Note: the PDK is modified. The flow below ran on ASAP7 with modified .lib files, in which the cells' delays, pin capacitances and power were randomly rescaled. The results are therefore not those of the original ASAP7. The other PDK files (.lef, .gds, wire RC) are unchanged.

`src/rtl/ddr_port_arbiter_pkg.sv`:
```
// Shared state encoding, default widths and pointer helper for the DDR port arbiter.
package ddr_port_arbiter_pkg;

    localparam int DDR_ADDR_W = 32;
    localparam int DDR_DATA_W = 32;
    localparam int DDR_LEN_W  = 8;

    typedef enum logic [1:0] {
        IDLE     = 2'd0,
        RD_ISSUE = 2'd1,
        RD_DATA  = 2'd2,
        WR_ISSUE = 2'd3
    } ddr_arb_state_t;

    function automatic int rr_next(input int idx, input int n);
        return (idx + 1 >= n) ? 0 : idx + 1;
    endfunction

endpackage

```
`src/rtl/ddr_port_arbiter_if.sv`:
```
// Core-side request/return bus and DDR-side read/write ports of the arbiter.
interface ddr_port_arbiter_if
    import ddr_port_arbiter_pkg::*;
#(
    parameter int NUM_CORES = 4,
    parameter int ADDR_W    = DDR_ADDR_W,
    parameter int DATA_W    = DDR_DATA_W,
    parameter int LEN_W     = DDR_LEN_W
);
    logic [NUM_CORES-1:0]        core_rd_req;
    logic [NUM_CORES*ADDR_W-1:0] core_rd_addr;
    logic [NUM_CORES*LEN_W-1:0]  core_rd_len;
    logic [NUM_CORES-1:0]        core_rd_grant;
    logic [DATA_W-1:0]           core_rd_data;
    logic [NUM_CORES-1:0]        core_rd_valid;
    logic [NUM_CORES-1:0]        core_wr_req;
    logic [NUM_CORES*ADDR_W-1:0] core_wr_addr;
    logic [NUM_CORES*DATA_W-1:0] core_wr_data;
    logic [NUM_CORES-1:0]        core_wr_grant;
    logic                        ddr_read_req;
    logic [ADDR_W-1:0]           ddr_read_addr;
    logic [LEN_W-1:0]            ddr_read_len;
    logic                        ddr_read_grant;
    logic [DATA_W-1:0]           ddr_read_data;
    logic                        ddr_read_valid;
    logic                        ddr_write_req;
    logic [ADDR_W-1:0]           ddr_write_addr;
    logic [DATA_W-1:0]           ddr_write_data;
    logic                        ddr_write_grant;

    modport slave (
        input  core_rd_req, core_rd_addr, core_rd_len, core_wr_req, core_wr_addr, core_wr_data,
               ddr_read_grant, ddr_read_data, ddr_read_valid, ddr_write_grant,
        output core_rd_grant, core_rd_data, core_rd_valid, core_wr_grant,
               ddr_read_req, ddr_read_addr, ddr_read_len,
               ddr_write_req, ddr_write_addr, ddr_write_data
    );

    modport master (
        output core_rd_req, core_rd_addr, core_rd_len, core_wr_req, core_wr_addr, core_wr_data,
               ddr_read_grant, ddr_read_data, ddr_read_valid, ddr_write_grant,
        input  core_rd_grant, core_rd_data, core_rd_valid, core_wr_grant,
               ddr_read_req, ddr_read_addr, ddr_read_len,
               ddr_write_req, ddr_write_addr, ddr_write_data
    );

endinterface

```
`src/rtl/ddr_port_arbiter_rr.sv`:
```
// Round-robin picker: first requester at or after the pointer wins; pointer moves past it when enabled.
module rr_arbiter
    import ddr_port_arbiter_pkg::*;
#(
    parameter int N     = 4,
    parameter int IDX_W = (N > 1) ? $clog2(N) : 1
) (
    input  logic             clk_i,
    input  logic             rst_i,
    input  logic [N-1:0]     req_i,
    input  logic             en_i,
    output logic [N-1:0]     gnt_o,
    output logic [IDX_W-1:0] idx_o,
    output logic             any_o
);
    logic [IDX_W-1:0] ptr_q;
    logic [IDX_W-1:0] cand_s;
    logic             hit_s;

    // Scan requesters in rotated order starting at the pointer.
    always_comb begin
        gnt_o  = '0;
        idx_o  = '0;
        any_o  = 1'b0;
        cand_s = '0;
        hit_s  = 1'b0;
        for (int i = 0; i < N; i++) begin
            cand_s        = IDX_W'((int'(ptr_q) + i) % N);
            hit_s         = req_i[cand_s] && !any_o;
            gnt_o[cand_s] = gnt_o[cand_s] | hit_s;
            idx_o         = hit_s ? cand_s : idx_o;
            any_o         = any_o | hit_s;
        end
    end

    // Pointer advances only when this channel's winner is actually taken.
    always_ff @(posedge clk_i) begin
        if (rst_i) begin
            ptr_q <= '0;
        end else if (en_i && any_o) begin
            ptr_q <= IDX_W'(rr_next(int'(idx_o), N));
        end
    end

endmodule

```
`src/rtl/ddr_port_arbiter.sv`:
```
// Shares one DDR read port and one DDR write port among NUM_CORES cores, one transaction at a time.
module ddr_port_arbiter
    import ddr_port_arbiter_pkg::*;
#(
    parameter int NUM_CORES = 4,
    parameter int ADDR_W    = DDR_ADDR_W,
    parameter int DATA_W    = DDR_DATA_W,
    parameter int LEN_W     = DDR_LEN_W
) (
    input  logic              clk_i,
    input  logic              rst_i,
    ddr_port_arbiter_if.slave bus,
    output logic              busy_o
);
    localparam int IDX_W = (NUM_CORES > 1) ? $clog2(NUM_CORES) : 1;

    ddr_arb_state_t       state_q;
    logic                 busy_q;
    logic                 pref_wr_q;
    logic [IDX_W-1:0]     owner_q;
    logic [LEN_W-1:0]     cnt_q;
    logic                 rd_req_q;
    logic                 wr_req_q;
    logic [ADDR_W-1:0]    rd_addr_q;
    logic [ADDR_W-1:0]    wr_addr_q;
    logic [LEN_W-1:0]     rd_len_q;
    logic [DATA_W-1:0]    wr_data_q;
    logic [DATA_W-1:0]    rd_data_q;
    logic [NUM_CORES-1:0] rd_grant_q;
    logic [NUM_CORES-1:0] wr_grant_q;
    logic [NUM_CORES-1:0] rd_valid_q;

    logic [NUM_CORES-1:0] rd_pend_s, wr_pend_s, rd_gnt_s, wr_gnt_s;
    logic [IDX_W-1:0]     rd_idx_s, wr_idx_s;
    logic                 rd_any_s, wr_any_s, pick_rd_s, pick_wr_s;
    logic [ADDR_W-1:0]    rd_addr_s, wr_addr_s;
    logic [LEN_W-1:0]     rd_len_s;
    logic [DATA_W-1:0]    wr_data_s;
    logic [LEN_W:0]       cnt_nxt_s;

    // A core still holds its request during its grant pulse; that cycle must not re-arbitrate it.
    assign rd_pend_s = bus.core_rd_req & ~rd_grant_q;
    assign wr_pend_s = bus.core_wr_req & ~wr_grant_q;
    assign pick_rd_s = (state_q == IDLE) && rd_any_s && (!wr_any_s || !pref_wr_q);
    assign pick_wr_s = (state_q == IDLE) && wr_any_s && !pick_rd_s;
    assign cnt_nxt_s = {1'b0, cnt_q} + {{LEN_W{1'b0}}, 1'b1};

    rr_arbiter #(.N(NUM_CORES)) u_rd_rr (
        .clk_i (clk_i),
        .rst_i (rst_i),
        .req_i (rd_pend_s),
        .en_i  (pick_rd_s),
        .gnt_o (rd_gnt_s),
        .idx_o (rd_idx_s),
        .any_o (rd_any_s)
    );

    rr_arbiter #(.N(NUM_CORES)) u_wr_rr (
        .clk_i (clk_i),
        .rst_i (rst_i),
        .req_i (wr_pend_s),
        .en_i  (pick_wr_s),
        .gnt_o (wr_gnt_s),
        .idx_o (wr_idx_s),
        .any_o (wr_any_s)
    );

    // AND-OR select of the winning core's request fields.
    always_comb begin
        rd_addr_s = '0;
        rd_len_s  = '0;
        wr_addr_s = '0;
        wr_data_s = '0;
        for (int i = 0; i < NUM_CORES; i++) begin
            rd_addr_s = rd_addr_s | (bus.core_rd_addr[i*ADDR_W +: ADDR_W] & {ADDR_W{rd_gnt_s[i]}});
            rd_len_s  = rd_len_s  | (bus.core_rd_len[i*LEN_W +: LEN_W]    & {LEN_W{rd_gnt_s[i]}});
            wr_addr_s = wr_addr_s | (bus.core_wr_addr[i*ADDR_W +: ADDR_W] & {ADDR_W{wr_gnt_s[i]}});
            wr_data_s = wr_data_s | (bus.core_wr_data[i*DATA_W +: DATA_W] & {DATA_W{wr_gnt_s[i]}});
        end
    end

    // Transaction FSM with latched request fields, beat counter and registered outputs.
    always_ff @(posedge clk_i) begin
        if (rst_i) begin
            state_q    <= IDLE;
            busy_q     <= 1'b0;
            pref_wr_q  <= 1'b0;
            owner_q    <= '0;
            cnt_q      <= '0;
            rd_req_q   <= 1'b0;
            wr_req_q   <= 1'b0;
            rd_addr_q  <= '0;
            wr_addr_q  <= '0;
            rd_len_q   <= '0;
            wr_data_q  <= '0;
            rd_data_q  <= '0;
            rd_grant_q <= '0;
            wr_grant_q <= '0;
            rd_valid_q <= '0;
        end else begin
            rd_grant_q <= '0;
            wr_grant_q <= '0;
            rd_valid_q <= '0;
            case (state_q)
                IDLE: begin
                    if (pick_rd_s) begin
                        state_q   <= RD_ISSUE;
                        busy_q    <= 1'b1;
                        owner_q   <= rd_idx_s;
                        rd_req_q  <= 1'b1;
                        rd_addr_q <= rd_addr_s;
                        rd_len_q  <= (rd_len_s == '0) ? LEN_W'(1) : rd_len_s;
                        cnt_q     <= '0;
                    end else if (pick_wr_s) begin
                        state_q   <= WR_ISSUE;
                        busy_q    <= 1'b1;
                        owner_q   <= wr_idx_s;
                        wr_req_q  <= 1'b1;
                        wr_addr_q <= wr_addr_s;
                        wr_data_q <= wr_data_s;
                    end
                    if (rd_any_s && wr_any_s) begin
                        pref_wr_q <= !pref_wr_q;
                    end
                end
                RD_ISSUE: begin
                    if (bus.ddr_read_grant) begin
                        state_q             <= RD_DATA;
                        rd_req_q            <= 1'b0;
                        rd_grant_q[owner_q] <= 1'b1;
                    end
                end
                RD_DATA: begin
                    if (bus.ddr_read_valid) begin
                        rd_data_q           <= bus.ddr_read_data;
                        rd_valid_q[owner_q] <= 1'b1;
                        cnt_q               <= cnt_nxt_s[LEN_W-1:0];
                        if (cnt_nxt_s >= {1'b0, rd_len_q}) begin
                            state_q <= IDLE;
                            busy_q  <= 1'b0;
                        end
                    end
                end
                WR_ISSUE: begin
                    if (bus.ddr_write_grant) begin
                        state_q             <= IDLE;
                        busy_q              <= 1'b0;
                        wr_req_q            <= 1'b0;
                        wr_grant_q[owner_q] <= 1'b1;
                    end
                end
                default: begin
                    state_q <= IDLE;
                    busy_q  <= 1'b0;
                end
            endcase
        end
    end

    assign bus.core_rd_grant  = rd_grant_q;
    assign bus.core_wr_grant  = wr_grant_q;
    assign bus.core_rd_valid  = rd_valid_q;
    assign bus.core_rd_data   = rd_data_q;
    assign bus.ddr_read_req   = rd_req_q;
    assign bus.ddr_read_addr  = rd_addr_q;
    assign bus.ddr_read_len   = rd_len_q;
    assign bus.ddr_write_req  = wr_req_q;
    assign bus.ddr_write_addr = wr_addr_q;
    assign bus.ddr_write_data = wr_data_q;
    assign busy_o             = busy_q;

endmodule
```
`src/flat_wrapper.sv`:
```
// flat-port wrapper written by rule: the top's interface ports become plain ports
module ddr_port_arbiter_flat import ddr_port_arbiter_pkg::*;
#(
    parameter int NUM_CORES = 4,
    parameter int ADDR_W    = DDR_ADDR_W,
    parameter int DATA_W    = DDR_DATA_W,
    parameter int LEN_W     = DDR_LEN_W
)
  (clk_i, rst_i, busy_o, bus_core_rd_req, bus_core_rd_addr, bus_core_rd_len, bus_core_wr_req, bus_core_wr_addr, bus_core_wr_data, bus_ddr_read_grant, bus_ddr_read_data, bus_ddr_read_valid, bus_ddr_write_grant, bus_core_rd_grant, bus_core_rd_data, bus_core_rd_valid, bus_core_wr_grant, bus_ddr_read_req, bus_ddr_read_addr, bus_ddr_read_len, bus_ddr_write_req, bus_ddr_write_addr, bus_ddr_write_data);
  ddr_port_arbiter_if #(.NUM_CORES(NUM_CORES), .ADDR_W(ADDR_W), .DATA_W(DATA_W), .LEN_W(LEN_W)) bus_i ();
  input  logic clk_i;
  input  logic rst_i;
  output logic busy_o;
  input wire logic [$bits(bus_i.core_rd_req)-1:0] bus_core_rd_req;
  input wire logic [$bits(bus_i.core_rd_addr)-1:0] bus_core_rd_addr;
  input wire logic [$bits(bus_i.core_rd_len)-1:0] bus_core_rd_len;
  input wire logic [$bits(bus_i.core_wr_req)-1:0] bus_core_wr_req;
  input wire logic [$bits(bus_i.core_wr_addr)-1:0] bus_core_wr_addr;
  input wire logic [$bits(bus_i.core_wr_data)-1:0] bus_core_wr_data;
  input wire logic [$bits(bus_i.ddr_read_grant)-1:0] bus_ddr_read_grant;
  input wire logic [$bits(bus_i.ddr_read_data)-1:0] bus_ddr_read_data;
  input wire logic [$bits(bus_i.ddr_read_valid)-1:0] bus_ddr_read_valid;
  input wire logic [$bits(bus_i.ddr_write_grant)-1:0] bus_ddr_write_grant;
  output wire logic [$bits(bus_i.core_rd_grant)-1:0] bus_core_rd_grant;
  output wire logic [$bits(bus_i.core_rd_data)-1:0] bus_core_rd_data;
  output wire logic [$bits(bus_i.core_rd_valid)-1:0] bus_core_rd_valid;
  output wire logic [$bits(bus_i.core_wr_grant)-1:0] bus_core_wr_grant;
  output wire logic [$bits(bus_i.ddr_read_req)-1:0] bus_ddr_read_req;
  output wire logic [$bits(bus_i.ddr_read_addr)-1:0] bus_ddr_read_addr;
  output wire logic [$bits(bus_i.ddr_read_len)-1:0] bus_ddr_read_len;
  output wire logic [$bits(bus_i.ddr_write_req)-1:0] bus_ddr_write_req;
  output wire logic [$bits(bus_i.ddr_write_addr)-1:0] bus_ddr_write_addr;
  output wire logic [$bits(bus_i.ddr_write_data)-1:0] bus_ddr_write_data;
  assign bus_i.core_rd_req = bus_core_rd_req;
  assign bus_i.core_rd_addr = bus_core_rd_addr;
  assign bus_i.core_rd_len = bus_core_rd_len;
  assign bus_i.core_wr_req = bus_core_wr_req;
  assign bus_i.core_wr_addr = bus_core_wr_addr;
  assign bus_i.core_wr_data = bus_core_wr_data;
  assign bus_i.ddr_read_grant = bus_ddr_read_grant;
  assign bus_i.ddr_read_data = bus_ddr_read_data;
  assign bus_i.ddr_read_valid = bus_ddr_read_valid;
  assign bus_i.ddr_write_grant = bus_ddr_write_grant;
  assign bus_core_rd_grant = bus_i.core_rd_grant;
  assign bus_core_rd_data = bus_i.core_rd_data;
  assign bus_core_rd_valid = bus_i.core_rd_valid;
  assign bus_core_wr_grant = bus_i.core_wr_grant;
  assign bus_ddr_read_req = bus_i.ddr_read_req;
  assign bus_ddr_read_addr = bus_i.ddr_read_addr;
  assign bus_ddr_read_len = bus_i.ddr_read_len;
  assign bus_ddr_write_req = bus_i.ddr_write_req;
  assign bus_ddr_write_addr = bus_i.ddr_write_addr;
  assign bus_ddr_write_data = bus_i.ddr_write_data;
  ddr_port_arbiter #(.NUM_CORES(NUM_CORES), .ADDR_W(ADDR_W), .DATA_W(DATA_W), .LEN_W(LEN_W)) u_core (.clk_i(clk_i), .rst_i(rst_i), .bus(bus_i), .busy_o(busy_o));
endmodule
```
`config.mk`:
```
export PLATFORM = asap7
export DESIGN_NAME = ddr_port_arbiter_flat
export DESIGN_NICKNAME = d
export VERILOG_FILES = /design/src/rtl/ddr_port_arbiter_pkg.sv /design/src/rtl/ddr_port_arbiter_if.sv /design/src/rtl/ddr_port_arbiter_rr.sv /design/src/rtl/ddr_port_arbiter.sv /design/src/flat_wrapper.sv
export SDC_FILE = /design/constraint.sdc
export NUM_CORES = 1
export LEC_CHECK = 0
export BUFFER_PORTS_ARGS = -buffer_cell BUFx2_ASAP7_75t_R
export CAP_MARGIN = 25
export CORE_AREA = 1 1 19.9 20.1
export CORNER = TC
export DETAILED_ROUTE_END_ITERATION = 16
export DIE_AREA = 0 0 20.9 21.1
export PLACE_DENSITY = 0.72
export SYNTH_ARGS = -nofsm -noshare
export SYNTH_HDL_FRONTEND = slang
export SYNTH_SLANG_ARGS = --single-unit
export TC_NLDM_LIB_FILES = /design/modified/asap7sc7p5t_AO_RVT_TT_nldm_211120.lib /design/modified/asap7sc7p5t_INVBUF_RVT_TT_nldm_220122.lib /design/modified/asap7sc7p5t_OA_RVT_TT_nldm_211120.lib /design/modified/asap7sc7p5t_SIMPLE_RVT_TT_nldm_211120.lib /design/modified/asap7sc7p5t_SEQ_RVT_TT_nldm_220123.lib
```
`constraint.sdc`:
```
# times in ps, capacitances in fF
create_clock -name clk_i -period 930 [get_ports clk_i]
set_clock_uncertainty 15 [all_clocks]
set_input_delay 139.5 -clock clk_i [delete_from_list [all_inputs] [get_ports clk_i]]
set_output_delay 139.5 -clock clk_i [all_outputs]
set_load 2 [all_outputs]
```
`asap7_excerpts/config.mk`:
```
# Some lines of asap7/config.mk
# A value set with ?= is a default, which the design's own settings replace.
export DONT_USE_CELLS          = *x1p*_ASAP7* *xp*_ASAP7*
export DONT_USE_CELLS          += SDF* ICG*
export PLACE_DENSITY ?= 0.60
export MIN_ROUTING_LAYER       ?= M2
export MIN_CLK_ROUTING_LAYER   ?= M4
export MAX_ROUTING_LAYER       ?= M7
```
`asap7_excerpts/tech.lef`:
```
# Some lines of asap7/lef/asap7_tech_1x_201209.lef
LAYER M2
  TYPE ROUTING ;
  DIRECTION HORIZONTAL ;
  WIDTH 0.018 ;
  PITCH 0.045 0.036 ;
END M2
LAYER M3
  TYPE ROUTING ;
  DIRECTION VERTICAL ;
  PITCH 0.036 ;
  WIDTH 0.018 ;
END M3
LAYER M4
  TYPE ROUTING ;
  DIRECTION HORIZONTAL ;
  PITCH 0.048 ;
  WIDTH 0.024 ;
END M4
LAYER M5
  TYPE ROUTING ;
  DIRECTION VERTICAL ;
  PITCH 0.048 ;
  WIDTH 0.024 ;
END M5
LAYER M6
  TYPE ROUTING ;
  DIRECTION HORIZONTAL ;
  PITCH 0.064 ;
  WIDTH 0.032 ;
END M6
LAYER M7
  TYPE ROUTING ;
  DIRECTION VERTICAL ;
  PITCH 0.064 ;
  WIDTH 0.032 ;
  TYPE ROUTING ;
  DIRECTION VERTICAL ;
END M7
# Some lines of asap7/lef/asap7sc7p5t_28_R_1x_220121a.lef
SITE asap7sc7p5t
  CLASS CORE ;
  SIZE 0.054 BY 0.270 ;
END asap7sc7p5t
```
`asap7_excerpts/setRC.tcl`:
```
# Some lines of asap7/setRC.tcl
# Resistance in kohm and capacitance in fF, per um of wire. Final timing uses extracted values instead.
set_layer_rc -layer M2 -resistance 4.62311E-02 -capacitance 1.84542E-01
set_layer_rc -layer M3 -resistance 3.63251E-02 -capacitance 1.53955E-01
set_layer_rc -layer M4 -resistance 2.03083E-02 -capacitance 1.89434E-01
set_layer_rc -layer M5 -resistance 1.93005E-02 -capacitance 1.71593E-01
set_layer_rc -layer M6 -resistance 1.18619E-02 -capacitance 1.76146E-01
set_layer_rc -layer M7 -resistance 1.25311E-02 -capacitance 1.47030E-01
set_wire_rc -signal -resistance 3.23151E-02 -capacitance 1.73323E-01
set_wire_rc -clock -resistance 5.13971E-02 -capacitance 1.44549E-01
```
`asap7_excerpts/modified/cells.lib`:
```
/* modified .lib: these are not the original PDK's values */
/* Excerpt of the modified library that the flow read. It holds, for a selection of cell families,
   the type with the most total area after synthesis of run 1. Some cells of the worst setup path
   after layout of run 1 are included. Some of that path's arcs have their delay table, with only
   the index points near the path's slews and loads. Of an arc's conditions, only those that set its
   delay on the path are kept. The other tables are samples, cut to their first index points. Units
   and nominal conditions, the same in each file, are given once. Everything else is left out. */
/* /design/modified/asap7sc7p5t_AO_RVT_TT_nldm_211120.lib (modified) */
library (asap7sc7p5t_AO_RVT_TT_nldm_211120) {
  delay_model : table_lookup;
  capacitive_load_unit (1,ff);
  leakage_power_unit : "1pW";
  time_unit : "1ps";
  voltage_unit : "1V";
  nom_voltage : 0.7;
  lu_table_template (delay_template_7x7_x1) {
    variable_1 : input_net_transition;
    variable_2 : total_output_net_capacitance;
  }
  power_lut_template (power_template_7x7_x1) {
    variable_1 : input_transition_time;
    variable_2 : total_output_net_capacitance;
  }
  cell (AO221x1_ASAP7_75t_R) {
    area : 0.1458;
    leakage_power () {
      value : 64.9992;
    }
    pin (Y) {
      direction : output;
      function : "(A1 * A2) + (B1 * B2) + (C)";
      max_capacitance : 46.08;
      timing () {
        related_pin : "C";
        timing_sense : positive_unate;
        timing_type : combinational;
        when : "(A1 * !A2 * B1 * !B2)";
        cell_fall (delay_template_7x7_x1) {
          index_1 ("160, 320");
          index_2 ("0.72, 1.44");
          values ( \
            "66.728, 71.6063", \
            "84.2413, 89.6168" \
          );
        }
      }
      internal_power () {
        related_pin : "C";
        when : "(!A1 * !A2 * !B1 * !B2)";
        rise_power (power_template_7x7_x1) {
          index_1 ("5, 10, 20");
          index_2 ("0.72, 1.44, 2.88");
          values ( \
            "0.143585, 0.149359, 0.154779", \
            "0.140136, 0.145661, 0.151463", \
            "0.133425, 0.137348, 0.141779" \
          );
        }
      }
    }
    pin (A1) {
      direction : input;
      capacitance : 0.660674;
      rise_capacitance : 0.650889;
      fall_capacitance : 0.660674;
    }
    pin (A2) {
      direction : input;
      capacitance : 0.612648;
      rise_capacitance : 0.609549;
      fall_capacitance : 0.612648;
    }
    pin (B1) {
      direction : input;
      capacitance : 0.72497;
      rise_capacitance : 0.724703;
      fall_capacitance : 0.72497;
    }
    pin (B2) {
      direction : input;
      capacitance : 0.678936;
      rise_capacitance : 0.678936;
      fall_capacitance : 0.671167;
    }
    pin (C) {
      direction : input;
      capacitance : 0.674321;
      rise_capacitance : 0.665353;
      fall_capacitance : 0.674321;
    }
  }
}
/* /design/modified/asap7sc7p5t_INVBUF_RVT_TT_nldm_220122.lib (modified) */
library (asap7sc7p5t_INVBUF_RVT_TT_nldm_211120) {
  lu_table_template (delay_template_7x7_x1) {
    variable_1 : input_net_transition;
    variable_2 : total_output_net_capacitance;
  }
  cell (BUFx2_ASAP7_75t_R) {
    area : 0.0729;
    leakage_power () {
      value : 99.591;
    }
    pin (Y) {
      direction : output;
      function : "A";
      max_capacitance : 92.16;
    }
    pin (A) {
      direction : input;
      capacitance : 0.577021;
      rise_capacitance : 0.577021;
      fall_capacitance : 0.576968;
    }
  }
  cell (BUFx6f_ASAP7_75t_R) {
    area : 0.1458;
    pin (Y) {
      direction : output;
      function : "A";
      max_capacitance : 184.32;
      timing () {
        related_pin : "A";
        timing_sense : positive_unate;
        timing_type : combinational;
        cell_fall (delay_template_7x7_x1) {
          index_1 ("20, 40");
          index_2 ("23.04, 46.08, 92.16");
          values ( \
            "47.5331, 65.4609, 100.839", \
            "56.3661, 74.2703, 109.826" \
          );
        }
      }
    }
    pin (A) {
      direction : input;
      capacitance : 1.2991;
      rise_capacitance : 1.29783;
      fall_capacitance : 1.2991;
    }
  }
  cell (INVx1_ASAP7_75t_R) {
    area : 0.04374;
    leakage_power () {
      value : 28.6489;
    }
    pin (Y) {
      direction : output;
      function : "!A";
      max_capacitance : 46.08;
      timing () {
        related_pin : "A";
        timing_sense : negative_unate;
        timing_type : combinational;
        cell_rise (delay_template_7x7_x1) {
          index_1 ("5, 10");
          index_2 ("0.72, 1.44");
          values ( \
            "9.53187, 13.5809", \
            "12.0051, 16.0299" \
          );
        }
      }
    }
    pin (A) {
      direction : input;
      capacitance : 0.632327;
      rise_capacitance : 0.632327;
      fall_capacitance : 0.63204;
    }
  }
}
/* /design/modified/asap7sc7p5t_OA_RVT_TT_nldm_211120.lib (modified) */
library (asap7sc7p5t_OA_RVT_TT_nldm_211120) {
  lu_table_template (delay_template_7x7_x1) {
    variable_1 : input_net_transition;
    variable_2 : total_output_net_capacitance;
  }
  power_lut_template (power_template_7x7_x1) {
    variable_1 : input_transition_time;
    variable_2 : total_output_net_capacitance;
  }
  cell (OA211x2_ASAP7_75t_R) {
    area : 0.11664;
    pin (Y) {
      direction : output;
      function : "(A1 * B * C) + (A2 * B * C)";
      max_capacitance : 92.16;
      timing () {
        related_pin : "A1";
        timing_sense : positive_unate;
        timing_type : combinational;
        cell_fall (delay_template_7x7_x1) {
          index_1 ("10, 20, 40, 80");
          index_2 ("2.88, 5.76, 11.52");
          values ( \
            "50.8331, 59.6032, 74.4257", \
            "54.0946, 62.8963, 77.7228", \
            "60.8791, 69.61, 84.3891", \
            "72.4783, 81.4865, 96.5444" \
          );
        }
      }
    }
    pin (A1) {
      direction : input;
      capacitance : 0.541782;
      rise_capacitance : 0.536267;
      fall_capacitance : 0.541782;
    }
    pin (A2) {
      direction : input;
      capacitance : 0.573768;
      rise_capacitance : 0.573483;
      fall_capacitance : 0.573768;
    }
    pin (B) {
      direction : input;
      capacitance : 0.437131;
      rise_capacitance : 0.437131;
      fall_capacitance : 0.430179;
    }
    pin (C) {
      direction : input;
      capacitance : 0.448944;
      rise_capacitance : 0.448944;
      fall_capacitance : 0.4394;
    }
  }
  cell (OA21x2_ASAP7_75t_R) {
    area : 0.10206;
    leakage_power () {
      value : 117.363;
    }
    pin (Y) {
      direction : output;
      function : "(A1 * B) + (A2 * B)";
      max_capacitance : 92.16;
      internal_power () {
        related_pin : "B";
        when : "(!A1 * A2)";
        rise_power (power_template_7x7_x1) {
          index_1 ("5, 10, 20");
          index_2 ("1.44, 2.88");
          values ( \
            "0.185363, 0.19432", \
            "0.181411, 0.190098", \
            "0.176945, 0.180967" \
          );
        }
      }
    }
    pin (A1) {
      direction : input;
      capacitance : 0.615699;
      rise_capacitance : 0.607331;
      fall_capacitance : 0.615699;
    }
    pin (A2) {
      direction : input;
      capacitance : 0.649229;
      rise_capacitance : 0.648156;
      fall_capacitance : 0.649229;
    }
    pin (B) {
      direction : input;
      capacitance : 0.635646;
      rise_capacitance : 0.635646;
      fall_capacitance : 0.627273;
    }
  }
}
/* /design/modified/asap7sc7p5t_SIMPLE_RVT_TT_nldm_211120.lib (modified) */
library (asap7sc7p5t_SIMPLE_RVT_TT_nldm_211120) {
  lu_table_template (delay_template_7x7_x1) {
    variable_1 : input_net_transition;
    variable_2 : total_output_net_capacitance;
  }
  cell (AND2x2_ASAP7_75t_R) {
    area : 0.08748;
    leakage_power () {
      value : 100.357;
    }
    pin (Y) {
      direction : output;
      function : "(A * B)";
      max_capacitance : 92.16;
      timing () {
        related_pin : "A";
        timing_sense : positive_unate;
        timing_type : combinational;
        cell_rise (delay_template_7x7_x1) {
          index_1 ("5, 10, 20");
          index_2 ("1.44, 2.88, 5.76");
          values ( \
            "18.2481, 21.613, 27.4593", \
            "19.3856, 22.7404, 28.6091", \
            "21.5535, 24.9025, 30.7563" \
          );
        }
      }
    }
    pin (A) {
      direction : input;
      capacitance : 0.724989;
      rise_capacitance : 0.724989;
      fall_capacitance : 0.705155;
    }
    pin (B) {
      direction : input;
      capacitance : 0.789483;
      rise_capacitance : 0.789037;
      fall_capacitance : 0.789483;
    }
  }
  cell (MAJx2_ASAP7_75t_R) {
    area : 0.13122;
    leakage_power () {
      value : 102.253;
    }
    pin (Y) {
      direction : output;
      function : "(A * B) + (A * C) + (B * C)";
      max_capacitance : 92.16;
      timing () {
        related_pin : "A";
        timing_sense : positive_unate;
        timing_type : combinational;
        cell_rise (delay_template_7x7_x1) {
          index_1 ("5, 10");
          index_2 ("1.44, 2.88");
          values ( \
            "23.1149, 27.2166", \
            "24.6884, 28.7819" \
          );
        }
      }
    }
    pin (A) {
      direction : input;
      capacitance : 0.878498;
      rise_capacitance : 0.877963;
      fall_capacitance : 0.878498;
    }
    pin (B) {
      direction : input;
      capacitance : 1.65773;
      rise_capacitance : 1.64459;
      fall_capacitance : 1.65773;
    }
    pin (C) {
      direction : input;
      capacitance : 1.40974;
      rise_capacitance : 1.40974;
      fall_capacitance : 1.40852;
    }
  }
  cell (NAND2x1_ASAP7_75t_R) {
    area : 0.08748;
    leakage_power () {
      value : 59.3031;
    }
    pin (Y) {
      direction : output;
      function : "(!A) + (!B)";
      max_capacitance : 46.08;
      timing () {
        related_pin : "A";
        timing_sense : negative_unate;
        timing_type : combinational;
        cell_rise (delay_template_7x7_x1) {
          index_1 ("5, 10");
          index_2 ("0.72, 1.44, 2.88");
          values ( \
            "9.23562, 11.8738, 17.0193", \
            "10.7623, 13.4871, 18.6154" \
          );
        }
      }
    }
    pin (A) {
      direction : input;
      capacitance : 0.990183;
      rise_capacitance : 0.990183;
      fall_capacitance : 0.953971;
    }
    pin (B) {
      direction : input;
      capacitance : 0.990331;
      rise_capacitance : 0.988843;
      fall_capacitance : 0.990331;
    }
  }
  cell (NOR2x1_ASAP7_75t_R) {
    area : 0.08748;
    leakage_power () {
      value : 57.444;
    }
    pin (Y) {
      direction : output;
      function : "(!A * !B)";
      max_capacitance : 46.08;
      timing () {
        related_pin : "A";
        timing_sense : negative_unate;
        timing_type : combinational;
        cell_rise (delay_template_7x7_x1) {
          index_1 ("5, 10");
          index_2 ("0.72, 1.44");
          values ( \
            "11.6802, 15.211", \
            "13.5724, 17.1312" \
          );
        }
      }
    }
    pin (A) {
      direction : input;
      capacitance : 1.12152;
      rise_capacitance : 1.07939;
      fall_capacitance : 1.12152;
    }
    pin (B) {
      direction : input;
      capacitance : 1.13924;
      rise_capacitance : 1.13924;
      fall_capacitance : 1.13648;
    }
  }
  cell (OR2x2_ASAP7_75t_R) {
    area : 0.08748;
    leakage_power () {
      value : 70.5874;
    }
    pin (Y) {
      direction : output;
      function : "(A) + (B)";
      max_capacitance : 92.16;
    }
    pin (A) {
      direction : input;
      capacitance : 0.521919;
      rise_capacitance : 0.510322;
      fall_capacitance : 0.521919;
    }
    pin (B) {
      direction : input;
      capacitance : 0.536387;
      rise_capacitance : 0.536387;
      fall_capacitance : 0.535146;
    }
  }
  cell (OR3x1_ASAP7_75t_R) {
    area : 0.08748;
    pin (Y) {
      direction : output;
      function : "(A) + (B) + (C)";
      max_capacitance : 46.08;
      timing () {
        related_pin : "C";
        timing_sense : positive_unate;
        timing_type : combinational;
        cell_fall (delay_template_7x7_x1) {
          index_1 ("80, 160");
          index_2 ("0.72, 1.44");
          values ( \
            "56.1834, 61.4772", \
            "67.1259, 72.7857" \
          );
        }
      }
    }
    pin (A) {
      direction : input;
      capacitance : 0.609254;
      rise_capacitance : 0.609254;
      fall_capacitance : 0.607094;
    }
    pin (B) {
      direction : input;
      capacitance : 0.569654;
      rise_capacitance : 0.557995;
      fall_capacitance : 0.569654;
    }
    pin (C) {
      direction : input;
      capacitance : 0.569948;
      rise_capacitance : 0.557202;
      fall_capacitance : 0.569948;
    }
  }
  cell (XNOR2x2_ASAP7_75t_R) {
    area : 0.16038;
    leakage_power () {
      value : 125.365;
    }
    pin (Y) {
      direction : output;
      function : "(A * B) + (!A * !B)";
      max_capacitance : 92.16;
      timing () {
        related_pin : "A";
        timing_sense : positive_unate;
        timing_type : combinational;
        when : "B";
        cell_rise (delay_template_7x7_x1) {
          index_1 ("5, 10, 20");
          index_2 ("1.44, 2.88, 5.76");
          values ( \
            "23.4613, 27.4207, 34.2203", \
            "24.6983, 28.6572, 35.4582", \
            "27.1069, 31.0527, 37.8284" \
          );
        }
      }
    }
    pin (A) {
      direction : input;
      capacitance : 1.44926;
      rise_capacitance : 1.44291;
      fall_capacitance : 1.44926;
    }
    pin (B) {
      direction : input;
      capacitance : 1.40112;
      rise_capacitance : 1.40112;
      fall_capacitance : 1.2453;
    }
  }
}
/* /design/modified/asap7sc7p5t_SEQ_RVT_TT_nldm_220123.lib (modified) */
library (asap7sc7p5t_SEQ_RVT_TT_nldm_220123) {
  lu_table_template (delay_template_7x7) {
    variable_1 : input_net_transition;
    variable_2 : total_output_net_capacitance;
  }
  power_lut_template (passive_power_template_7x1) {
    variable_1 : input_transition_time;
  }
  cell (DFFHQNx1_ASAP7_75t_R) {
    area : 0.2916;
    leakage_power () {
      value : 107.976;
    }
    pin (QN) {
      direction : output;
      function : "IQN";
      max_capacitance : 46.08;
      timing () {
        related_pin : "CLK";
        timing_sense : non_unate;
        timing_type : rising_edge;
        cell_fall (delay_template_7x7) {
          index_1 ("20, 40, 80");
          index_2 ("2.88, 5.76, 11.52");
          values ( \
            "68.4311, 81.731, 103.809", \
            "74.4528, 87.755, 109.849", \
            "82.7358, 96.0461, 118.131" \
          );
        }
      }
    }
    pin (CLK) {
      direction : input;
      capacitance : 0.545946;
      rise_capacitance : 0.545637;
      fall_capacitance : 0.545946;
      internal_power () {
        when : "(!D * !QN)";
        fall_power (passive_power_template_7x1) {
          index_1 ("5, 10, 20");
          values ( \
            "1.00421, 0.998209, 0.987885" \
          );
        }
      }
    }
    pin (D) {
      direction : input;
      capacitance : 0.642645;
      rise_capacitance : 0.642645;
      fall_capacitance : 0.639062;
    }
    ff (IQN,IQNN) {
      clocked_on : "CLK";
      next_state : "!D";
    }
  }
}
```
The following results are with the modified .lib, not the original.
[Word level (Yosys, flattened, before mapping)]
Index checks and enable logic that the tools add are counted.
Word-level totals
  logic and storage cells: 255
  output and inout port bits: 151
  flip-flop bits (word level): 168
  input port bits: 461
Cells by class
  muxes and demuxes: 90
  eq/ne operators: 11
  bitwise gates (word level): 55
  $add $sub $neg: 9
  reductions and logical operators: 52
  magnitude comparators: 21
Operator list (count)
  $and A32 B32 Y32: 12
  $or A32 B32 Y32: 9
  $mux W2: 18
  $mux W1: 33
  $and A8 B8 Y8: 4
  $bmux W1 S2: 16
  $lt A2 B3 Y1 const B: 9
  $bwmux W4: 6
  $mux W8: 3
  $or A8 B8 Y8: 3
  $logic_and A1 B1 Y1: 22
  $demux W1 S2: 9
  $ge A2 B1 Y1 const B: 9
  $and A4 B4 Y4: 4
  $pmux W8 S2: 1
  $or A1 B1 Y1: 14
  $ne A2 B2 Y1 const B: 5
  $reduce_and A5 Y1: 2
  $add A8 B1 Y9 const B: 1
  $ge A9 B8 Y1: 1
  $logic_not A1 Y1: 9
  $reduce_and A3 Y1: 3
  $reduce_or A3 Y1: 3
  $add A2 B2 Y2 const B: 4
  19 further kinds: 38

[Depth between registers and ports, before layout]
Gate-level depths: netlist of run 1.
  word-level depth: 24
  depth in mapped cells: 10
  gate-level depth less buffers: 7

[By module]
A second synthesis of run 1 with hierarchy kept.
Second synthesis, totals
  cell total of the unflattened synthesis: 1136
  area total of the unflattened synthesis: 142.213 um^2
By module, submodules not included
  ddr_port_arbiter: area an instance 132.474 um^2, instances 1, sequential area each 47.822 um^2, cells each 1058
  rr_arbiter: area an instance 4.870 um^2, instances 2, sequential area each 0.583 um^2, cells each 39

[Worst setup path after synthesis of run 1]
No wires, ideal clock.
  path type: input-to-reg
  from: input port bus_core_rd_req[3]
  to: register u_core.owner_q[1]
  setup time: 22.2 ps
  arrival time: 500.5 ps
  data required time: 892.8 ps
  path slack: 392.4 ps
  cell stages on the path: 9
  path buffers: 2
  cell sequence: AO22x1 -> OA211x2 -> BUFx3 -> OA21x2 -> OR3x1 -> BUFx6f -> OAI21x1 -> OA21x2 -> OA21x2
Between the ends
  cells in the longest elaborated chain, start to end: 18
  elaborated cells between the ends (all ways): 29
  those cells by class: 13 x mux; 4 x bitwise; 12 x reduce/logical
RTL lines
  from (decl): RTL line flat_wrapper.sv:14  | input wire logic [$bits(bus_i.core_rd_req)-1:0] bus_core_rd_req;
  $and A4 B4 Y4 (*): RTL line ddr_port_arbiter.sv:42  | assign rd_pend_s = bus.core_rd_req & ~rd_grant_q;
  $bmux W1 S2: RTL line ddr_port_arbiter_rr.sv:29  | hit_s = req_i[cand_s] && !any_o;
  $mux W1 (not written as such): RTL line ddr_port_arbiter_rr.sv:29
  $logic_not A1 Y1: RTL line ddr_port_arbiter_rr.sv:29
  $logic_and A1 B1 Y1: RTL line ddr_port_arbiter_rr.sv:29
  $or A1 B1 Y1: RTL line ddr_port_arbiter_rr.sv:32  | any_o = any_o | hit_s;
  $logic_not A1 Y1: RTL line ddr_port_arbiter_rr.sv:29
  $logic_and A1 B1 Y1: RTL line ddr_port_arbiter_rr.sv:29
  $or A1 B1 Y1: RTL line ddr_port_arbiter_rr.sv:32
  $logic_not A1 Y1: RTL line ddr_port_arbiter_rr.sv:29
  $logic_and A1 B1 Y1: RTL line ddr_port_arbiter_rr.sv:29
  $or A1 B1 Y1: RTL line ddr_port_arbiter_rr.sv:32
  $logic_and A1 B1 Y1 (2 in a row): RTL line ddr_port_arbiter.sv:44  | assign pick_rd_s = (state_q == IDLE) && rd_any_s && (!wr_any_s || !pref_wr_q);
  $logic_not A1 Y1: RTL line ddr_port_arbiter.sv:45  | assign pick_wr_s = (state_q == IDLE) && wr_any_s && !pick_rd_s;
  $logic_and A1 B1 Y1: RTL line ddr_port_arbiter.sv:45
  $reduce_bool A2 Y1 (no line)
  $reduce_and A2 Y1 (no line)
  to (signal assigned): RTL line ddr_port_arbiter.sv:109  | owner_q <= rd_idx_s;
  to (signal assigned): RTL line ddr_port_arbiter.sv:117  | owner_q <= wr_idx_s;
  to (decl): RTL line ddr_port_arbiter.sv:20  | logic [IDX_W-1:0] owner_q;
Every way passes the cells marked *; elsewhere a longest branch is shown, timed or not. The select of a mux whose other input is x is not followed.
A chain may end at the register's enable or synchronous reset.

[Final worst setup path of run 1]
  from: register u_core.rd_grant_q[2] (netlist: u_core.bus.core_rd_grant[2])
  to: register u_core.wr_data_q[24] (netlist: u_core.bus.ddr_write_data[24])
Between the ends
  cells in the longest elaborated chain, start to end: 18
  elaborated cells between the ends (all ways): 25
  those cells by class: 8 x mux; 6 x bitwise; 11 x reduce/logical
RTL lines
  from (decl): RTL line ddr_port_arbiter.sv:29  | logic [NUM_CORES-1:0] rd_grant_q;
  from (signal assigned): RTL line ddr_port_arbiter.sv:97  | rd_grant_q <= '0;
  from (signal assigned): RTL line ddr_port_arbiter.sv:101  | rd_grant_q <= '0;
  from (signal, indexed assignment): RTL line ddr_port_arbiter.sv:130  | rd_grant_q[owner_q] <= 1'b1;
  $not A4 Y4 (*): RTL line ddr_port_arbiter.sv:42
  $and A4 B4 Y4 (*): RTL line ddr_port_arbiter.sv:42
  $bmux W1 S2: RTL line ddr_port_arbiter_rr.sv:29
  $mux W1 (not written as such): RTL line ddr_port_arbiter_rr.sv:29
  $logic_not A1 Y1: RTL line ddr_port_arbiter_rr.sv:29
  $logic_and A1 B1 Y1: RTL line ddr_port_arbiter_rr.sv:29
  $or A1 B1 Y1: RTL line ddr_port_arbiter_rr.sv:32
  $logic_not A1 Y1: RTL line ddr_port_arbiter_rr.sv:29
  $logic_and A1 B1 Y1: RTL line ddr_port_arbiter_rr.sv:29
  $or A1 B1 Y1: RTL line ddr_port_arbiter_rr.sv:32
  $logic_not A1 Y1: RTL line ddr_port_arbiter_rr.sv:29
  $logic_and A1 B1 Y1: RTL line ddr_port_arbiter_rr.sv:29
  $or A1 B1 Y1 (*): RTL line ddr_port_arbiter_rr.sv:32
  $logic_and A1 B1 Y1 (*) (2 in a row): RTL line ddr_port_arbiter.sv:44
  $logic_not A1 Y1: RTL line ddr_port_arbiter.sv:45
  $logic_and A1 B1 Y1: RTL line ddr_port_arbiter.sv:45
  $reduce_and A3 Y1 (no line) (*)
  to (signal assigned): RTL line ddr_port_arbiter.sv:120  | wr_data_q <= wr_data_s;
  to (decl): RTL line ddr_port_arbiter.sv:27  | logic [DATA_W-1:0] wr_data_q;
Marked as above.

[Use of the excerpt's cells after synthesis of run 1]
Instances and area
  DFFHQNx1: count 168, area 48.989 um^2
  AO221x1: count 133, area 19.391 um^2
  OA21x2: count 164, area 16.738 um^2
  OA211x2: count 78, area 9.098 um^2
  INVx1: count 168, area 7.348 um^2
  BUFx2: count 98, area 7.144 um^2
  AND2x2: count 67, area 5.861 um^2
  OR2x2: count 36, area 3.149 um^2
  NAND2x1: count 23, area 2.012 um^2
  OR3x1: count 13, area 1.137 um^2
  XNOR2x2: count 5, area 0.802 um^2
  NOR2x1: count 8, area 0.700 um^2
  BUFx6f: count 3, area 0.437 um^2
  MAJx2: count 1, area 0.131 um^2
  other types (24): count 155, area 18.779 um^2
  all cells: count 1120, area 141.718 um^2

[Cell delays on the worst setup path of the routed design of run 1]
With extracted wires. A load is pins plus wire; the timer also models wire resistance, so a delay can differ from the table's value at that load.
Start of the path
  path type: reg-to-reg
  launch clock arrival: 136.0 ps
Arc by arc
  DFFHQNx1: arc CLK to QN, edges rise to fall, wire delay to the input 0.0 ps, input slew 33.0 ps, load capacitance 7.42 fF, arc delay 91.4 ps
  AO22x2: arc B2 to Y, edges fall to fall, wire delay to the input 1.2 ps, input slew 71.4 ps, load capacitance 3.21 fF, arc delay 57.1 ps
  OA211x2: arc A1 to Y, edges fall to fall, wire delay to the input 0.2 ps, input slew 22.9 ps, load capacitance 5.41 fF, arc delay 62.6 ps
  OA21x2: arc B to Y, edges fall to fall, wire delay to the input 0.5 ps, input slew 42.2 ps, load capacitance 26.31 fF, arc delay 92.9 ps
  OR3x1: arc C to Y, edges fall to fall, wire delay to the input 1.0 ps, input slew 143.1 ps, load capacitance 1.34 fF, arc delay 69.6 ps
  BUFx6f: arc A to Y, edges fall to fall, wire delay to the input 0.1 ps, input slew 26.0 ps, load capacitance 63.00 fF, arc delay 47.4 ps
  AO221x1: arc C to Y, edges fall to fall, wire delay to the input 69.0 ps, input slew 232.7 ps, load capacitance 0.75 fF, arc delay 74.9 ps
  OA21x2: arc A2 to Y, edges fall to fall, wire delay to the input 0.1 ps, input slew 20.1 ps, load capacitance 0.89 fF, arc delay 37.2 ps
At the end point
  arrival time: 741.1 ps
  data required time: 1041.7 ps
  path slack: 300.6 ps

The following results are with the modified .lib, not the original.
==> out/results.tsv, run 1 <==
stage	metric	value	unit
status	status	completed	
floorplan	starting density of the core	39.8	%
critical_path	critical path fanouts, max	68	
timing	Max Transition Viols Final	0	
timing	final worst path period need	629	ps
cells_and_area	area grow syn2layout	34.8	%
clock_tree	TritonCTS Buffers	17	
synthesis	syn_nets	1581	
route	final antenna-violating net count	0	
cells_and_area	Final Non-Filler Cells	1808	
placed_design	gpl congestion	0.598	
cells_and_area	Finished Cell Area	191	um2
route	M4 Routed Length	851	um
floorplan	Std-Cell Rows	70	
clock_tree	Post-CTS Setup Bufs	0	
timing	final hold viol count	0	
pwr	Power per Cell Area	9760	nW/um2
clock_tree	clock root buffer	BUFx4	
worst_hold_path	Hold Path Stages	3	
placed_design	DP Cell Count	1776	
critical_path	Setup CP Type	flop to flop	
worst_hold_path	min-delay worst type	input port to flop	
placed_design	Placed Area	183	um2
cells_and_area	share of cells above drive strength 1	61.4	%
clock_tree	Worst-Skew Late Latency	136	ps
clock_tree	Clock transition at path regs	33	ps
cells_and_area	Layout fillers	1897	
pwr	Leak	103	nW
floorplan	core footprint	356	um2
floorplan	Die Y-Extent	21.1	um
global_routing	number of global-route vias before repair	13000	
timing	setup TNS	0	ps
clock_tree	CTS resizes	0	
synthesis	post-synth cell types	38	
clock_tree	clock buffer depth	2	
global_routing	GRT Total Usage	12.9	%
cells_and_area	antenna diode count	0	
placed_design	DPL Wire Length	3.74	mm
cells_and_area	most frequent cells in the layout	611 x BUFx2, 168 x DFFHQNx1, 167 x INVx1, 164 x OA21x2, 133 x AO221x1	
pwr	Max VDD drop	2.94	mV
clock_tree	hold buffers post-CTS	0	
floorplan	Chip Width	20.9	um
floorplan	I/O Pins	612	
timing	RSZ-0062 raised after global routing	no	
route	1st-iter DRT viols	384	
clock_tree	CTS tree	done	
global_routing	largest net degree at the start of global routing	79	
timing	Rel. slew slack	16.8	%
critical_path	Critical Path Source Type	flop	
synthesis	cell count after synthesis	1120	
critical_path	Worst EP required	1042	ps
timing	Worst-Margin Slew	266	ps
synthesis	Avg Cell Area, Syn	0.127	um2
cells_and_area	commonest non-fill, non-tap cell in the layout	BUFx2	
route	final wirelength	4.91	mm
global_routing	Overflow after GRT	0	
clock_tree	H-tree depth	4	
route	routed vias	13800	
synthesis	Synth Register Bits	168	
route	iteration count of the initial detailed-routing pass	4	
run	Max Cap Viol	0	
cells_and_area	Final nets	2116	
timing	Hold WS	34.0	ps
critical_path	crit path DAT	741	ps
route	wl on M2	1.52	mm
cells_and_area	utilization after layout	53.6	%
floorplan	die area	441	um2
synthesis	synth warn	1	
placed_design	IO buf count	611	
timing	fin crit share	67.7	%
synthesis	post-synthesis sequential area ratio	34.6	%
critical_path	Worst Setup End Kind	flop	
critical_path	Worst Reg-to-Reg Cells	7	
route	DR WL/cell	2.72	um
timing	final setup fails	0	
synthesis	post-synthesis cell area	142	um2
route	drt drc	0	
route	DR vias/cell	7.65	
route	routed wl M3	2.12	mm
timing	fmax	1590	MHz
clock_tree	# clock sinks	168	
global_routing	first-pass GRT wire length	7.19	mm
-- critical path: stages, from the launching register on --
cell,delay [ps]
DFFHQNx1,91
AO22x2,57
OA211x2,63
OA21x2,93
OR3x1,70
BUFx6f,47
AO221x1,75
OA21x2,37
-- cell type report --
| cell class | count | area (um2) | area share, % |
|---|---|---|---|
| Inverter | 169 | 7.44 | 3.89 |
| Timing Repair Buffer | 624 | 45.9 | 24.0 |
| Multi-Input combinational cell | 675 | 77.1 | 40.3 |
| Tap cell | 140 | 4.08 | 2.14 |
| Clock inverter | 14 | 3.82 | 2.00 |
| Sequential cell | 168 | 49.0 | 25.6 |
| Clock buffer | 18 | 3.81 | 1.99 |
-- registers in the layout, indices dropped and copies added, names as in the netlist --
register	count
u_core.cnt_q	8
u_core.owner_q	2
u_core.bus.ddr_write_data	32
u_core.bus.core_rd_grant	4
u_core.bus.ddr_read_req	1
u_core.bus.ddr_read_addr	32
u_core.pref_wr_q	1
u_core.state_q	2
u_core.bus.core_wr_grant	4
u_core.busy_o	1
u_core.bus.core_rd_valid	4
u_core.bus.core_rd_data	32
u_core.bus.ddr_read_len	8
u_core.bus.ddr_write_addr	32
u_core.bus.ddr_write_req	1
u_core.u_rd_rr.ptr_q	2
u_core.u_wr_rr.ptr_q	2
-- through the flow --
stage	setup WS [ps]	power [mW]
2_1_floorplan	392	1.43
3_3_place_gp	250	1.61
3_5_place_dp	247	1.61
4_1_cts	326	1.86
5_1_grt	279	1.91
6_report	301	1.86
-- path summary, 6_finish.rpt --
check / startpoint / end / slack (ps)
setup / recovery: u_core.bus.core_rd_grant[2]$_SDFF_PP0_ / u_core.bus.ddr_write_data[24]$_SDFFE_PP0P_ / 301
hold / removal: bus_ddr_read_grant / u_core.bus.ddr_read_req$_SDFFE_PP0P_ / 34
setup reg to reg: u_core.bus.core_rd_grant[2]$_SDFF_PP0_ / u_core.bus.ddr_write_data[24]$_SDFFE_PP0P_ / 301
hold reg to reg: u_core.owner_q[1]$_SDFFE_PP0P_ / u_core.bus.core_rd_grant[0]$_SDFF_PP0_ / 65
-- report_power, final --
part           internal, mW  leakage, nW  total, mW  switching (mW)
clock                 0.148         5.64      0.261           0.113
combinational         0.507         79.7      0.932           0.424
sequential            0.631         17.7      0.672          0.0411
-- synthesized netlist by cell type --
master	count	area, um2
OA21x2	164	16.7
OAI22x1	5	0.729
NOR2x1	8	0.700
BUFx4f	2	0.233
INVx2	1	0.0583
AOI211x1	2	0.350
OA222x2	1	0.175
AND4x1	2	0.204
AND2x2	67	5.86
NAND2x1	23	2.01
OAI21x1	8	0.933
OR3x1	13	1.14
MAJx2	1	0.131
XNOR2x2	5	0.802
BUFx6f	3	0.437
AO221x1	133	19.4
OR5x1	3	0.350
AO222x2	7	1.22
AO22x2	1	0.146
AO22x1	45	5.90
XOR2x2	1	0.160
BUFx2	98	7.14
NAND3x1	1	0.160
AOI21x1	11	1.28
AO32x1	6	0.700
OR3x2	1	0.102
AND3x1	17	1.49
DFFHQNx1	168	49.0
OA211x2	78	9.10
OR4x1	4	0.408
AOI221x1	2	0.408
AO21x1	24	2.10
AOI22x1	2	0.292
OR2x2	36	3.15
AO31x2	2	0.467
BUFx3	5	0.437
INVx1	168	7.35
OA221x2	2	0.467
-- layer usage --
metal | vias up | track usage (%) | share of wire (%)
M7 | - | 0.189 | 0.16
M6 | 8 | 0.143 | 0.10
M5 | 12 | 6.73 | 8.2
M4 | 350 | 8.06 | 17
M3 | 1326 | 23.9 | 43
M2 | 6987 | 25.1 | 31
M1 | 5156 | - | -
-- kinds of logic (layout without fill, tap and decap cells) --
kind of cell    after synthesis  count (layout)  share of synthesized area (%)
compound gates              493             493                           42.6
buf+inv                     277             825                           11.0
simple gates                175             175                           11.0
flops                       168             168                           34.6
xor+xnor                      6               6                          0.679
fa+ha+maj                     1               1                         0.0926
Note: power is estimated with default switching activity, not from simulation.
==> run 2, diff against run 1 <==
--- a/config.mk
+++ b/config.mk
@@ -7,11 +7,11 @@
 export LEC_CHECK = 0
 export BUFFER_PORTS_ARGS = -buffer_cell BUFx2_ASAP7_75t_R
 export CAP_MARGIN = 25
-export CORE_AREA = 1 1 19.9 20.1
+export CORE_AREA = 1 1 19.8 20
 export CORNER = TC
 export DETAILED_ROUTE_END_ITERATION = 16
-export DIE_AREA = 0 0 20.9 21.1
-export PLACE_DENSITY = 0.72
+export DIE_AREA = 0 0 20.8 21
+export PLACE_DENSITY = 0.76
 export SYNTH_ARGS = -nofsm -noshare
 export SYNTH_HDL_FRONTEND = slang
 export SYNTH_SLANG_ARGS = --single-unit
==> constraint.sdc (replaced) <==
# times in ps, capacitances in fF
create_clock -name clk_i -period 570 [get_ports clk_i]
set_clock_uncertainty 15 [all_clocks]
set_input_delay 85.5 -clock clk_i [delete_from_list [all_inputs] [get_ports clk_i]]
set_output_delay 85.5 -clock clk_i [all_outputs]
set_load 2 [all_outputs]
The following results are with the modified .lib, not the original.
==> out/results.tsv, run 2 (same netlist as run 1, synthesis figures left out) <==
stage	metric	value	unit	change
critical_path	Worst Setup End Kind	flop		
clock_tree	Clock transition at path regs	29	ps	-4 ps
run	Max Cap Viol	0		unchanged
placed_design	DPL Wire Length	3.91	mm	+4.6%
route	drt drc	0		unchanged
timing	Max Transition Viols Final	0		unchanged
timing	Rel. slew slack	33.6	%	+17 points
worst_hold_path	Hold Path Origin	bus_ddr_read_grant		
critical_path	Setup CP Type	flop to flop		
timing	Worst-Margin Slew	213	ps	-53.6 ps
timing	final hold viol count	0		unchanged
critical_path	reg2reg end	u_core.bus.ddr_write_data[17]$_SDFFE_PP0P_		
clock_tree	# clock sinks	168		unchanged
worst_hold_path	min-delay worst type	input port to flop		
critical_path	Critical Path Source Type	flop		
cells_and_area	footprint of the multi-input gates	77.1	um2	unchanged
timing	RSZ-0062 raised after global routing	no		
floorplan	Std-Cell Rows	70		unchanged
cells_and_area	share of cells above drive strength 1	65.5	%	+4.2 points
clock_tree	clock buffer depth	2		unchanged
floorplan	Chip Width	20.8	um	-0.48%
cells_and_area	Final nets	2317		+9.5%
critical_path	critical path fanouts, max	18		-74%
route	final antenna-violating net count	0		unchanged
route	routed vias	15000		+8.7%
critical_path	crit path DAT	662	ps	-79 ps
pwr	Leak	117	nW	+14%
timing	setup TNS	0	ps	unchanged
pwr	Power per Cell Area	15800	nW/um2	+62%
route	DR vias/cell	7.49		-2.2%
route	1st-iter DRT viols	392		+2.1%
cells_and_area	Layout fillers	1692		-11%
critical_path	Worst Reg-to-Reg Cells	8		+1
clock_tree	CTS tree	done		
route	DR WL/cell	2.61	um	-4.1%
clock_tree	TritonCTS Buffers	17		unchanged
clock_tree	Post-CTS Setup Bufs	0		unchanged
cells_and_area	antenna diode count	0		unchanged
cells_and_area	commonest non-fill, non-tap cell in the layout	BUFx2		
cells_and_area	area grow syn2layout	45.7	%	
status	status	completed		
clock_tree	CTS resizes	0		unchanged
global_routing	Overflow after GRT	0		unchanged
clock_tree	clock root buffer	BUFx4		
placed_design	gpl congestion	0.628		+5.1%
timing	fmax	1820	MHz	+15%
floorplan	die area	437	um2	-0.95%
floorplan	I/O Pins	612		unchanged
timing	final worst path period need	549	ps	-80.6 ps
placed_design	IO buf count	611		unchanged
floorplan	core footprint	354	um2	-0.57%
placed_design	DP Cell Count	1802		+1.5%
clock_tree	hold buffers post-CTS	168		+168
critical_path	worst r2r src	u_core.bus.core_rd_grant[1]$_SDFF_PP0_		
clock_tree	H-tree depth	4		unchanged
pwr	Max VDD drop	5.54	mV	+88%
global_routing	largest net degree at the start of global routing	66		-16%
critical_path	r2r setup slk	21	ps	-279 ps
timing	final setup fails	0		unchanged
cells_and_area	register area	49.0	um2	unchanged
clock_tree	Worst-Skew Late Latency	134	ps	-2 ps
worst_hold_path	Hold Path Stages	4		+1
cells_and_area	Final Non-Filler Cells	2009		+11%
timing	fin crit share	96.3	%	+29 points
critical_path	Worst EP required	683	ps	-358 ps
global_routing	first-pass GRT wire length	7.69	mm	+7.0%
global_routing	number of global-route vias before repair	14300		+9.5%
global_routing	GRT Total Usage	14.0	%	+1.1 points
route	final wirelength	5.24	mm	+6.6%
cells_and_area	most frequent cells in the layout	786 x BUFx2, 168 x DFFHQNx1, 167 x INVx1, 164 x OA21x2, 133 x AO221x1		
floorplan	Die Y-Extent	21	um	-0.47%
worst_hold_path	Min-Delay Endpoint	u_core.bus.ddr_read_req$_SDFFE_PP0P_		
route	iteration count of the initial detailed-routing pass	5		+1
floorplan	starting density of the core	40.0	%	+0.23 points
==> run 2: cell count changes in the layout (fill, tap and decap cells not counted), sizes merged <==
cell	previous run	this run
BUF	642	843
CKINVDC	10	9
INV	173	174
==> run 2: power breakdown <==
| part | switching (mW) | leakage, nW | total, mW | internal [mW] |
|---|---|---|---|---|
| Sequential | 0.0623 | 17.7 | 1.09 | 1.03 |
| Clock | 0.180 | 5.46 | 0.418 | 0.238 |
| Combinational | 0.751 | 93.9 | 1.75 | 0.994 |
| Total | 0.994 | 117 | 3.25 | 2.26 |
==> run 2: cell type report <==
class / instances / area share, %
Clock buffer: 18 / 1.84
Timing Repair Buffer: 825 / 29.8
Multi-Input combinational cell: 675 / 37.3
Inverter: 169 / 3.60
Tap cell: 140 / 1.98
Sequential cell: 168 / 23.7
Clock inverter: 14 / 1.70
==> run 2: worst max-delay path by stage <==
| stage | from | end | slack [ps] | cells past startpoint |
|---|---|---|---|---|
| 4_1_cts | u_core.bus.core_rd_grant[1]$_SDFF_PP0_ | u_core.bus.ddr_write_data[26]$_SDFFE_PP0P_ | 21 | 8 |
| 3_3_place_gp | bus_core_rd_req[0] | u_core.bus.ddr_write_data[17]$_SDFFE_PP0P_ | 26 | 8 |
| 2_1_floorplan | u_core.cnt_q[1]$_SDFFE_PP0P_ | u_core.owner_q[1]$_SDFFE_PP0P_ | 62 | 9 |
| 5_1_grt | u_core.bus.core_rd_grant[0]$_SDFF_PP0_ | u_core.bus.ddr_write_data[17]$_SDFFE_PP0P_ | 4 | 8 |
| 3_5_place_dp | bus_core_rd_req[0] | u_core.bus.ddr_write_data[22]$_SDFFE_PP0P_ | 19 | 8 |
| 6_report | u_core.bus.core_rd_grant[1]$_SDFF_PP0_ | u_core.bus.ddr_write_data[17]$_SDFFE_PP0P_ | 21 | 8 |
==> run 2: through the flow <==
| step | instance area, um2 | util (%) | hold slack, ps | setup slack [ps] | total power [mW] |
|---|---|---|---|---|---|
| after detailed placement | 186 | 52.6 | 67.1 | 19.0 | 2.69 |
| after global routing | 206 | 58.3 | 0.442 | 3.89 | 3.33 |
| after floorplan | 142 | - | 63.4 | 61.9 | 2.33 |
| after global placement | 186 | 52.6 | 65.3 | 25.9 | 2.68 |
| after CTS | 206 | 58.2 | 0.379 | 21.5 | 3.24 |
| final | 206 | 58.3 | 6.60 | 21.1 | 3.25 |
==> run 2: layer usage <==
layer	routed length (um)	vias to the layer above	global-route usage (%)
M1	-	5558	-
M5	400	2	5.90
M3	2300	1632	27.1
M4	910	380	7.27
M2	1620	7467	28.5
M7	0	-	0
M6	0	0	0
==> run 2: worst max-delay path, stage by stage (launching register included) <==
cell      delay, ps
DFFHQNx1         86
AO22x2           54
OA211x2          56
OA21x2           35
OR3x1           106
BUFx6f           75
AO221x1          46
OA21x2           37
BUFx2            28
==> run 3, diff against run 2 <==
--- a/config.mk
+++ b/config.mk
@@ -7,12 +7,14 @@
 export LEC_CHECK = 0
 export BUFFER_PORTS_ARGS = -buffer_cell BUFx2_ASAP7_75t_R
 export CAP_MARGIN = 25
-export CORE_AREA = 1 1 19.8 20
+export CORE_AREA = 1 1 19.9 20.1
 export CORNER = TC
 export DETAILED_ROUTE_END_ITERATION = 16
-export DIE_AREA = 0 0 20.8 21
-export PLACE_DENSITY = 0.76
+export DIE_AREA = 0 0 20.9 21.1
+export PLACE_DENSITY = 0.75
 export SYNTH_ARGS = -nofsm -noshare
 export SYNTH_HDL_FRONTEND = slang
+export SYNTH_HIERARCHICAL = 1
+export SYNTH_MINIMUM_KEEP_SIZE = 0
 export SYNTH_SLANG_ARGS = --single-unit
 export TC_NLDM_LIB_FILES = /design/modified/asap7sc7p5t_AO_RVT_TT_nldm_211120.lib /design/modified/asap7sc7p5t_INVBUF_RVT_TT_nldm_220122.lib /design/modified/asap7sc7p5t_OA_RVT_TT_nldm_211120.lib /design/modified/asap7sc7p5t_SIMPLE_RVT_TT_nldm_211120.lib /design/modified/asap7sc7p5t_SEQ_RVT_TT_nldm_220123.lib
The following results are with the modified .lib, not the original.
==> out/results.tsv, run 3 <==
stage	metric	value	unit	change
timing	setup slack after layout	37.7	ps	+16.6 ps
route	DR vias/cell	7.55		+0.83%
clock_tree	clock root buffer	BUFx4		
global_routing	first-pass GRT wire length	7.34	mm	-4.6%
placed_design	DPL Wire Length	4.03	mm	+3.0%
clock_tree	H-tree depth	4		unchanged
synthesis	syn_nets	1597		+1.0%
critical_path	Critical Path Source Type	flop		
route	routed vias	14200		-5.9%
global_routing	Overflow after GRT	0		unchanged
clock_tree	# clock sinks	168		unchanged
timing	Max Transition Viols Final	0		unchanged
cells_and_area	Layout fillers	1764		+4.3%
synthesis	Yosys top cell by area	DFFHQNx1		
global_routing	GRT Total Usage	13.2	%	-0.75 points
placed_design	gpl congestion	0.636		+1.3%
pwr	Leak	102	nW	-13%
synthesis	Primary FF master, synth	DFFHQNx1		
timing	fin crit share	93.4	%	-2.9 points
timing	final setup fails	0		unchanged
synthesis	cell count after synthesis	1136		+1.4%
synthesis	synth warn	35		+34
cells_and_area	Final Non-Filler Cells	1875		-6.7%
critical_path	Worst EP required	679	ps	-5 ps
floorplan	I/O Pins	612		unchanged
synthesis	post-synth cell types	41		+7.9%
critical_path	crit path DAT	641	ps	-21 ps
cells_and_area	Final nets	2183		-5.8%
cells_and_area	utilization after layout	54.7	%	-3.6 points
status	status	completed		
timing	Hold WS	8.96	ps	+2.36 ps
placed_design	IO buf count	611		unchanged
route	DR WL/cell	2.69	um	+3.4%
route	iteration count of the initial detailed-routing pass	5		unchanged
route	final antenna-violating net count	0		unchanged
cells_and_area	most frequent cells in the layout	650 x BUFx2, 203 x AO22x1, 172 x INVx1, 168 x DFFHQNx1, 142 x OA211x2		
floorplan	starting density of the core	39.9	%	-0.090 points
placed_design	DP Cell Count	1805		+0.17%
clock_tree	CTS tree	done		
synthesis	main combinational cell family by area after synthesis	compound AO/OA/AOI/OAI gates		
route	final wirelength	5.05	mm	-3.5%
global_routing	largest net degree at the start of global routing	75		+14%
global_routing	global-route layer with the greatest usage	M2		
clock_tree	TritonCTS Buffers	17		unchanged
critical_path	Setup CP Type	flop to flop		
synthesis	post-synth top area share	34.4	%	-0.12 points
pwr	Power per Cell Area	14200	nW/um2	-9.9%
synthesis	top-count cell post-synth	AO22x1		
floorplan	Chip Width	20.9	um	+0.48%
floorplan	core footprint	356	um2	+0.58%
worst_hold_path	min-delay worst type	input port to flop		
clock_tree	hold buffers post-CTS	32		-81%
cells_and_area	share of cells above drive strength 1	54.8	%	-11 points
global_routing	M4 usage	9.48	%	+2.2 points
synthesis	compound-gate portion of the synthesized area	37.9	%	-4.7 points
timing	setup TNS	0	ps	unchanged
synthesis	post-synthesis sequential area ratio	34.4	%	-0.12 points
critical_path	critical path fanouts, max	33		+15
synthesis	post-synthesis adder-cell area fraction	0.185	%	+0.092 points
timing	fmax	1880	MHz	+3.1%
synthesis	Async SR Flop Fraction	0	%	unchanged
critical_path	Worst Setup End Kind	flop		
timing	Rel. slew slack	12.1	%	-22 points
timing	Worst-Margin Slew	281	ps	+68.8 ps
pwr	Max VDD drop	4.44	mV	-20%
synthesis	leading cell types by count after synthesis	203 x AO22x1, 175 x INVx1, 168 x DFFHQNx1, 142 x OA211x2, 110 x OR3x1		
synthesis	Avg Cell Area, Syn	0.125	um2	-1.1%
clock_tree	CTS resizes	0		unchanged
route	1st-iter DRT viols	375		-4.3%
synthesis	post-synthesis simple-gate area fraction	14.3	%	+3.3 points
global_routing	M3 Use GR	22.6	%	-4.5 points
floorplan	Std-Cell Rows	70		unchanged
clock_tree	Post-CTS Setup Bufs	0		unchanged
cells_and_area	antenna diode count	0		unchanged
clock_tree	clock buffer depth	2		unchanged
synthesis	XOR/XNOR share of the synthesized area	0.677	%	-0.0024 points
cells_and_area	commonest non-fill, non-tap cell in the layout	BUFx2		
clock_tree	Clock transition at path regs	29	ps	about the same
timing	final hold viol count	0		unchanged
global_routing	number of global-route vias before repair	13300		-6.8%
global_routing	routing usage on M2	26.7	%	-1.8 points
synthesis	post-synthesis cell area	142	um2	+0.35%
floorplan	die area	441	um2	+0.96%
synthesis	Synth Register Bits	168		unchanged
timing	RSZ-0062 raised after global routing	no		
cells_and_area	area grow syn2layout	36.9	%	
route	drt drc	0		unchanged
timing	final worst path period need	532	ps	-16.6 ps
synthesis	top cells by area, synth	DFFHQNx1 34%, AO22x1 19%, OA211x2 12%		
placed_design	Post-Place Setup Slack	15.3	ps	-3.66 ps
floorplan	Die Y-Extent	21.1	um	+0.48%
run	Max Cap Viol	0		unchanged
clock_tree	Worst-Skew Late Latency	132	ps	-2 ps
run 3: changes by cell type in the layout (fill, tap and decap cells not counted), moves of 8 or more:
cell / before / now
AO22x1: 45 / 203
OA21x2: 164 / 18
BUFx2: 786 / 650
AO221x1: 133 / 12
OR3x1: 13 / 110
OA211x2: 78 / 142
AND2x2: 67 / 20
AO21x1: 24 / 33
NAND2x1: 23 / 15
run 3: critical path, stage by stage (launching register included):
cell,delay [ps]
DFFHQNx1,103
AO221x2,72
AOI22x1,21
OA211x2,78
BUFx3,70
AO22x1,53
OR3x1,42
OA211x2,53
run 3: stage by stage:
stage          cell area (um2)  power (mW)
2_1_floorplan              142        2.06
3_3_place_gp               185        2.34
3_5_place_dp               185        2.35
4_1_cts                    194        2.76
5_1_grt                    195        2.83
6_report                   195        2.76
run 3: layout make-up:
cell class / count / area, um2 / area share (%)
well taps: 140 / 4.08 / 2.10
inverters: 180 / 8.18 / 4.20
multi-input cells: 675 / 75.5 / 38.8
repair buffers: 680 / 50.8 / 26.1
clock buffers: 20 / 4.32 / 2.22
clock inverters: 12 / 2.80 / 1.44
flip-flops and latches: 168 / 49.0 / 25.2
run 3: kinds of logic (layout without fill, tap and decap cells):
group           after synthesis  in the layout
buf+inv                     293            892
compound gates              440            440
simple gates                227            227
flops                       168            168
fa+ha+maj                     2              2
xor+xnor                      6              6
run 3: layer usage:
metal,up-vias,part of all wire (%),wire length (um)
M3,1381,41,2060
M1,5281,-,-
M4,380,18,908
M6,4,0,0
M7,-,0,0
M2,7100,32,1640
M5,6,8.8,444
run 3: path summary, 6_finish.rpt:
path,start,cells after the start,to,slack (ps)
min reg2reg,u_core/busy_o$_SDFFE_PP0P_,1,u_core/busy_o$_SDFFE_PP0P_,59
min,bus_ddr_read_data[2],3,u_core/bus.core_rd_data[2]$_SDFFE_PP0P_,9
max,u_core/u_rd_rr/ptr_q[0]$_SDFFE_PP0P_,7,u_core/bus.ddr_read_addr[17]$_SDFFE_PP0P_,38
max reg2reg,u_core/u_rd_rr/ptr_q[0]$_SDFFE_PP0P_,7,u_core/bus.ddr_read_addr[17]$_SDFFE_PP0P_,38
run 3: where the power goes:
part / leakage, nW / total [mW] / switching [mW] / internal [mW]
combinational: 78.3 / 1.28 / 0.583 / 0.701
sequential: 17.7 / 1.05 / 0.0663 / 0.982
clock: 5.75 / 0.433 / 0.173 / 0.260
